[src/rtl/byte_stream_reader_if.sv]
// Byte stream reader bus interface.
// Bundles every signal of the reader except clk and reset.
//   Write port    : wr_data, wr_addr, store
//   Command port  : start, start_addr, length
//   Stream port   : out_data, out_valid, out_ready
//   Status        : busy, done
// Modports:
//   slave  - the reader's view (write/command/out_ready in, stream/status out)
//   master - the view of whoever drives the reader
interface byte_stream_reader_if #(
  parameter int ADDR_W = 4
);
  logic [7:0]        wr_data;
  logic [ADDR_W-1:0] wr_addr;
  logic              store;
  logic              start;
  logic [ADDR_W-1:0] start_addr;
  logic [ADDR_W:0]   length;
  logic [7:0]        out_data;
  logic              out_valid;
  logic              out_ready;
  logic              busy;
  logic              done;

  modport slave (
    input  wr_data, wr_addr, store, start, start_addr, length, out_ready,
    output out_data, out_valid, busy, done
  );

  modport master (
    output wr_data, wr_addr, store, start, start_addr, length, out_ready,
    input  out_data, out_valid, busy, done
  );
endinterface

[src/rtl/byte_stream_reader.sv]
// Byte stream reader.
// A DEPTH-byte register bank written one byte per clock, plus a read engine
// that, on a start command, streams `length` bytes from `start_addr` upward
// (wrapping mod DEPTH) on a valid/ready byte interface and then pulses done.
// Ports:
//   clk    - rising-edge clock
//   reset  - asynchronous, active-high reset (clears bank and engine)
//   bus    - byte_stream_reader_if.slave: write port, command port,
//            output stream (out_data/out_valid/out_ready), busy, done
module byte_stream_reader #(
  parameter int DEPTH  = 16,
  parameter int ADDR_W = 4
) (
  input  logic                clk,
  input  logic                reset,
  byte_stream_reader_if.slave bus
);

  typedef enum logic {
    IDLE = 1'b0,
    READ = 1'b1
  } state_t;

  // Bank held as a flat vector so each byte can be its own register with
  // an asynchronous clear, while reads index it with a simple part-select.
  logic [DEPTH*8-1:0] bank_flat;

  genvar gi;
  generate
    for (gi = 0; gi < DEPTH; gi++) begin : g_bank
      logic [7:0] byte_reg;

      always_ff @(posedge clk or posedge reset) begin
        if (reset) begin
          byte_reg <= 8'h00;
        end else if (bus.store && (bus.wr_addr == ADDR_W'(gi))) begin
          byte_reg <= bus.wr_data;
        end
      end

      assign bank_flat[gi*8 +: 8] = byte_reg;
    end
  endgenerate

  state_t            state_reg, state_next;
  logic [ADDR_W-1:0] ptr_reg, ptr_next;        // address of the next byte to load
  logic [ADDR_W:0]   remaining_reg, remaining_next;  // bytes left, including the one presented
  logic [7:0]        data_reg, data_next;
  logic              valid_reg, valid_next;
  logic              busy_reg, busy_next;
  logic              done_reg, done_next;

  // Reads see the bank as it was before this edge's store, giving
  // read-first behaviour for a same-edge store and load.
  logic [7:0] start_byte;
  logic [7:0] ptr_byte;
  assign start_byte = bank_flat[bus.start_addr*8 +: 8];
  assign ptr_byte   = bank_flat[ptr_reg*8 +: 8];

  always_ff @(posedge clk or posedge reset) begin
    if (reset) begin
      state_reg     <= IDLE;
      ptr_reg       <= '0;
      remaining_reg <= '0;
      data_reg      <= 8'h00;
      valid_reg     <= 1'b0;
      busy_reg      <= 1'b0;
      done_reg      <= 1'b0;
    end else begin
      state_reg     <= state_next;
      ptr_reg       <= ptr_next;
      remaining_reg <= remaining_next;
      data_reg      <= data_next;
      valid_reg     <= valid_next;
      busy_reg      <= busy_next;
      done_reg      <= done_next;
    end
  end

  always_comb begin
    state_next     = state_reg;
    ptr_next       = ptr_reg;
    remaining_next = remaining_reg;
    data_next      = data_reg;
    valid_next     = valid_reg;
    busy_next      = busy_reg;
    done_next      = 1'b0;

    case (state_reg)
      IDLE: begin
        if (bus.start) begin
          if (bus.length != '0) begin
            data_next      = start_byte;
            valid_next     = 1'b1;
            busy_next      = 1'b1;
            ptr_next       = bus.start_addr + 1'b1;
            remaining_next = bus.length;
            state_next     = READ;
          end else begin
            // Empty request completes immediately without any valid byte.
            done_next = 1'b1;
          end
        end
      end

      READ: begin
        // Without a transfer everything holds, which keeps out_data stable
        // through a stall even if the bank location is rewritten.
        if (valid_reg && bus.out_ready) begin
          if (remaining_reg == (ADDR_W+1)'(1)) begin
            valid_next     = 1'b0;
            busy_next      = 1'b0;
            done_next      = 1'b1;
            remaining_next = '0;
            state_next     = IDLE;
          end else begin
            data_next      = ptr_byte;
            ptr_next       = ptr_reg + 1'b1;
            remaining_next = remaining_reg - 1'b1;
          end
        end
      end

      default: state_next = IDLE;
    endcase
  end

  assign bus.out_data  = data_reg;
  assign bus.out_valid = valid_reg;
  assign bus.busy      = busy_reg;
  assign bus.done      = done_reg;

endmodule

[src/flat_wrapper.sv]
// flat-port wrapper written by rule: the top's interface ports become plain ports
module byte_stream_reader_flat 
#(
  parameter int DEPTH  = 16,
  parameter int ADDR_W = 4
)
  (clk, reset, bus_wr_data, bus_wr_addr, bus_store, bus_start, bus_start_addr, bus_length, bus_out_ready, bus_out_data, bus_out_valid, bus_busy, bus_done);
  byte_stream_reader_if #(.ADDR_W(ADDR_W)) bus_i ();
  input  logic clk;
  input  logic reset;
  input wire logic [$bits(bus_i.wr_data)-1:0] bus_wr_data;
  input wire logic [$bits(bus_i.wr_addr)-1:0] bus_wr_addr;
  input wire logic [$bits(bus_i.store)-1:0] bus_store;
  input wire logic [$bits(bus_i.start)-1:0] bus_start;
  input wire logic [$bits(bus_i.start_addr)-1:0] bus_start_addr;
  input wire logic [$bits(bus_i.length)-1:0] bus_length;
  input wire logic [$bits(bus_i.out_ready)-1:0] bus_out_ready;
  output wire logic [$bits(bus_i.out_data)-1:0] bus_out_data;
  output wire logic [$bits(bus_i.out_valid)-1:0] bus_out_valid;
  output wire logic [$bits(bus_i.busy)-1:0] bus_busy;
  output wire logic [$bits(bus_i.done)-1:0] bus_done;
  assign bus_i.wr_data = bus_wr_data;
  assign bus_i.wr_addr = bus_wr_addr;
  assign bus_i.store = bus_store;
  assign bus_i.start = bus_start;
  assign bus_i.start_addr = bus_start_addr;
  assign bus_i.length = bus_length;
  assign bus_i.out_ready = bus_out_ready;
  assign bus_out_data = bus_i.out_data;
  assign bus_out_valid = bus_i.out_valid;
  assign bus_busy = bus_i.busy;
  assign bus_done = bus_i.done;
  byte_stream_reader #(.DEPTH(DEPTH), .ADDR_W(ADDR_W)) u_core (.clk(clk), .reset(reset), .bus(bus_i));
endmodule
[config.mk]
export PLATFORM = ihp-sg13g2
export DESIGN_NAME = byte_stream_reader_flat
export DESIGN_NICKNAME = d
export VERILOG_FILES = /design/src/rtl/byte_stream_reader_if.sv /design/src/rtl/byte_stream_reader.sv /design/src/flat_wrapper.sv
export SDC_FILE = /design/constraint.sdc
export NUM_CORES = 1
export LEC_CHECK = 0
export BUFFER_PORTS_ARGS = -buffer_cell sg13g2_buf_2
export CAP_MARGIN = 20
export CORE_MARGIN = 24
export CORE_UTILIZATION = 38
export CTS_CLUSTER_DIAMETER = 60
export CTS_CLUSTER_SIZE = 7
export DETAILED_ROUTE_END_ITERATION = 12
export PLACE_DENSITY_LB_ADDON = 0.1
export SKIP_LAST_GASP = 1
export SLEW_MARGIN = 20
export SYNTH_ARGS = -nofsm -noshare
export SYNTH_HDL_FRONTEND = slang
export SYNTH_SLANG_ARGS = --single-unit
[constraint.sdc]
create_clock -name clk -period 5.21 [get_ports clk]
set_input_delay 0.521 -clock clk [delete_from_list [all_inputs] [get_ports clk]]
set_output_delay 0.521 -clock clk [all_outputs]
set_load 0.05 [all_outputs]
### Word level (Yosys, flattened, before mapping)

Cells that the tools add are included.

* register bits: 148
* latch bits: 0
* RAM bits: 0
* memory bits (read-only): 0
* input bits: 26
* output and inout port bits: 11
* word-level logic and storage cells: 101
* memories: 0

* add/subtract/negate cells: 3
* multiply operators: 0
* div/mod/pow operators: 0
* order comparisons: 0
* equality and inequality tests: 21
* shift-type cells: 2
* mux-type cells: 30
* bitwise gates (word level): 1
* reduce and logical (&&, ||, !) cells: 22

Operator list (count)
* 128-bit by 8-bit indexed part select with 8-bit output: 2
* 4-bit == test, second input constant: 8
* 8-bit two-way mux: 4
* 5-bit two-way mux: 4
* 1-bit logical AND: 17
* 4-bit by 3-bit == test with 1-bit output, second input constant: 4
* 4-bit two-way mux: 4
* 8-bit case mux with 2 select lines: 1
* 1-bit two-way mux: 12
* 5-bit case mux with 2 select lines: 1
* 4-bit by 1-bit adder with 4-bit output, second input constant: 2
* 4-bit by 2-bit == test with 1-bit output, second input constant: 2
* 2-bit inequality test, second input constant: 4
* 4-bit case mux with 2 select lines: 1
* 4-bit AND reduction: 2
* 1-bit case mux with 2 select lines: 3
* 5-bit by 1-bit == test with 1-bit output, second input constant: 1
* 5-bit nonzero test: 1
* 5-bit by 1-bit subtractor with 5-bit output, second input constant: 1
* 4-bit by 1-bit == test with 1-bit output, second input constant: 1
* 4-bit logical NOT: 1
* 3-bit AND reduction: 1
* 2-bit by 1-bit inequality test with 1-bit output, second input constant: 1
* 1-bit inverter: 1

### Longest topological paths before layout

* depth after elaboration: 4
* gate-level depth with buffers: 8
* mapped depth without buffers: 6

### Worst setup path after synthesis

No wires, ideal clock.

* path type: input-to-reg
* start point: input bus_start_addr[2]
* end point: register u_core.data_reg[7], in the netlist u_core.bus.out_data[7]
* library setup time: 124 ps
* arrival: 1301 ps
* data required time: 5086 ps
* setup slack: 3785 ps
* cell stages on the path: 7
* cells stage by stage: buf_4 > buf_8 > mux4_1 > mux2_1 > nand2_1 > nand4_1 > mux2_2

* cells in the longest elaborated chain, start to end: 4

Ends and longest elaborated chain
* from (decl): line flat_wrapper.sv:15 `input wire logic [$bits(bus_i.start_addr)-1:0] bus_start_addr;`
* 128-bit by 8-bit indexed part select with 8-bit output: line byte_stream_reader.sv:57 `assign start_byte = bank_flat[bus.start_addr*8 +: 8];`
* 8-bit two-way mux: line byte_stream_reader.sv:92 `if (bus.length != '0) begin`
* 8-bit two-way mux: line byte_stream_reader.sv:91 `if (bus.start) begin`
* 8-bit case mux with 2 select lines: line byte_stream_reader.sv:89 `case (state_reg)`
* to (signal assigned): line byte_stream_reader.sv:73 `data_reg <= data_next;`
* to (decl): line byte_stream_reader.sv:48 `logic [7:0] data_reg, data_next;`

Every way passes these cells. The select of a mux whose other input is x is not followed.
A chain may end at the register's enable or synchronous reset.

### Final worst setup path

* start point: register u_core.state_reg
* end point: register u_core.data_reg[3], in the netlist u_core.bus.out_data[3]

* cells in the longest elaborated chain, start to end: 3

Ends and longest elaborated chain
* from (decl): line byte_stream_reader.sv:45 `state_t state_reg, state_next;`
* from (signal assigned): line byte_stream_reader.sv:70 `state_reg <= state_next;`
* 1-bit inverter: line byte_stream_reader.sv:89
* 2-bit by 1-bit inequality test with 1-bit output (no line) or 2-bit inequality test (tied branches)
* 4-bit AND reduction (no line)

Parallel ways exist; a longest one is shown, timed or not.

==> flow_summary.toml <==
[cts]
cts_tree = "built"
cts_hold_repair.buffers = 0
cts-resized-gates = 0
cts_made_buffers = 49
insertion_delay_ns = 0.37
cts_setup_buffers = 0
cts-root-buf = "buf_8"
clk_path_buf_depth = 3
h-tree-depth = 5
clk_pin_slew_worst_paths_ns = 0.03
cts_sinks = 148

[placed_design]
routabilityCongestion = 0.512
hpwlAfterDp_mm = 24.3
place.port_buffers = 36
placed_area_um2 = 15100

[sta]
hold_slack_ns = 0.319
rsz0062_at_grt = "false"
fmax_ghz = 0.494
fin_skew_ns = 0.00608
setup_tns_ns = 0
slew-limit-headroom = 0.558
fin_crit_ns = 2.03
maxSlewViolCount = 0
post-route-period-util = 0.389
setup_viol_count_final = 0
hold_viol_final = 0
fanout_violations = 1
worstMarginPinSlew_ns = 1.11

[setup_path]
cp-end-kind = "flop"
slowest_delay_ns = 0.32
startpoint_type = "flop"
required_ns = 5.46
path_cells = "buf_1, buf_1, buf_1, buf_1, nand2b_1, nor2_1, a22oi_1, nand4_1, mux2_1"
crit_type = "flop to flop"
cp_top_family = "buffers and inverters"
cp.arrival_ns = 2.28
crit_top_cell = "buf_1"
worst_path_max_delay_cell = "nor2_1"
critPathBufInv = 4
crit_fanout = 8

[die]
core-area_um2 = 38200
n_tap_cell = 0
ios = 37
start_util = 0.392
design.die.area_um2 = 60800
die-width_um = 247
die_y_um = 247
rows = 51

[global_routing]
grt_pass1_vias = 6662
metal4_usage = 0.00113
antenna_found_initial = 0
grtUsageTotal = 0.0719
grt_overflow = 0
gr-usage-metal3 = 0.127
grt_pass1_wl_mm = 49.6
top_usage_layer = "Metal2"
use_metal2 = 0.162
grt_max_degree = 17

[routing]
drt_first_pass_iters = 5
drt_iter0_markers = 479
route.detailed.drc = 0
wl_per_cell_um = 37.4
wl_mm = 33.2
postRouteAntennaNets = 0
vias = 6380
vias_per_cell = 7.18

[logic_synthesis]
synth-seq-area-share = 0.484
syn_avg_cell_area_um2 = 19.2
yosys_most_used_dff = "dfrbpq_1"
synth_fp_nets = 808
synth_top_area_frac = 0.484
synth_top_area_cell = "dfrbpq_1"
yosysWarnings = 1
synth_cells = 782
yosysMostFrequentCell = "dfrbpq_1"
synth_area_leaders = "dfrbpq_1 (48%), mux2_1 (17%), o21ai_1 (6.8%), nand2b_1 (6.1%), mux4_1 (4.1%)"
ys_types = 29
synth_common_cells = "dfrbpq_1 (148), mux2_1 (138), o21ai_1 (113)"
synth_seq_cells = 148
netlist_area_um2 = 15000

[power_and_ir_drop]
intPower_uw = 3280
combPwrFrac = 0.223
swShare = 0.250
ir_drop_v = 0.00329
power_density_nw_per_um2 = 263
p_leak_uw = 1.46
power.total_uw = 4370
power_frac_seq = 0.472
pwr-share-clk = 0.305
p_sw_uw = 1090

[outcome]
outcome = "finished with violations"
violations = "fanout limit"

[hold_path]
hold_path_class = "flop to flop"

[cells_and_area]
drive_gt1_frac = 0.100
area_growth_pct = 10.9
nNetsFinal = 904
antenna_cells = 0
largest_reg_flops = 128
postLayoutCellArea_um2 = 16600
post-route-util = 0.435

[run]
cap_violations = 0
## power groups by stage
stage / clock (µW) / sequential, µW / combinational [µW]
3_5_place_dp: 0 / 2070 / 966
2_1_floorplan: 0 / 2060 / 766
6_report: 1330 / 2060 / 977
4_1_cts: 1340 / 2060 / 972
5_1_grt: 1400 / 2090 / 1060
3_3_place_gp: 0 / 2070 / 950
## worst paths after layout
path,startpoint,end,slack [ns],cells after the start
setup / recovery,u_core.state_reg$_DFF_PP0_,u_core.bus.out_data[3]$_DFFE_PP0P_,3.18,9
hold / removal,u_core.bus.out_data[0]$_DFFE_PP0P_,u_core.bus.out_data[0]$_DFFE_PP0P_,0.32,1
setup reg to reg,u_core.state_reg$_DFF_PP0_,u_core.bus.out_data[3]$_DFFE_PP0P_,3.18,9
hold reg to reg,u_core.bus.out_data[0]$_DFFE_PP0P_,u_core.bus.out_data[0]$_DFFE_PP0P_,0.32,1
max in group asynchronous,reset,u_core.g_bank[14].byte_reg[7]$_DFFE_PP0P_,3.54,6
min in group asynchronous,reset,u_core.g_bank[2].byte_reg[3]$_DFFE_PP0P_,0.56,2
## layout by cell type, fill, tap and decap left out, drive strengths merged
cell,n
a21o,2
nand2,14
nor4,2
nor2b,8
nand3b,3
nor2,29
buf,177
and2,3
a221oi,3
a22oi,55
or4,2
dfrbpq,148
nor3,6
a21oi,16
nand4,13
o21ai,113
or2,1
inv,20
xnor2,2
mux2,139
nand2b,101
nand3,15
mux4,16
## area by class of cell
cell class	instances	area [µm²]
clock inverters	12	65.3
flip-flops and latches	148	7250
fillers	2252	21600
multi-input cells	543	6770
clock buffers	49	1500
repair buffers	128	994
inverters	8	43.5
## worst register-to-register path, stage delays in order, from the launching register on
cell and delay, ns:
dfrbpq_1 0.25, buf_1 0.16, buf_1 0.19, buf_1 0.16, buf_1 0.17, nand2b_1 0.23, nor2_1 0.32, a22oi_1 0.23
nand4_1 0.09, mux2_1 0.10
## metal layers
metal	vias to the layer above	routed length [µm]	share of wire
Metal5	-	138	0.0042
Metal1	3131	-	-
Metal4	14	983	0.030
Metal3	184	16200	0.49
Metal2	3051	15800	0.48
## cell families after synthesis
kind of cell / count (synthesis) / share of synthesized area
AND/OR/NAND/NOR: 197 / 0.118
AO/OA/AOI/OAI: 189 / 0.122
multiplexers: 155 / 0.209
flip-flops: 148 / 0.484
buffers and inverters: 91 / 0.0648
XOR/XNOR: 2 / 0.00194
## through the flow
| step | setup WS (ns) | cells |
|---|---|---|
| 2_1_floorplan | 1.96 | 782 |
| 3_3_place_gp | 2.89 | 827 |
| 3_5_place_dp | 2.86 | 827 |
| 4_1_cts | 3.20 | 888 |
| 5_1_grt | 3.04 | 888 |
| 6_report | 3.18 | 888 |
(Power assumes the default switching activity.)
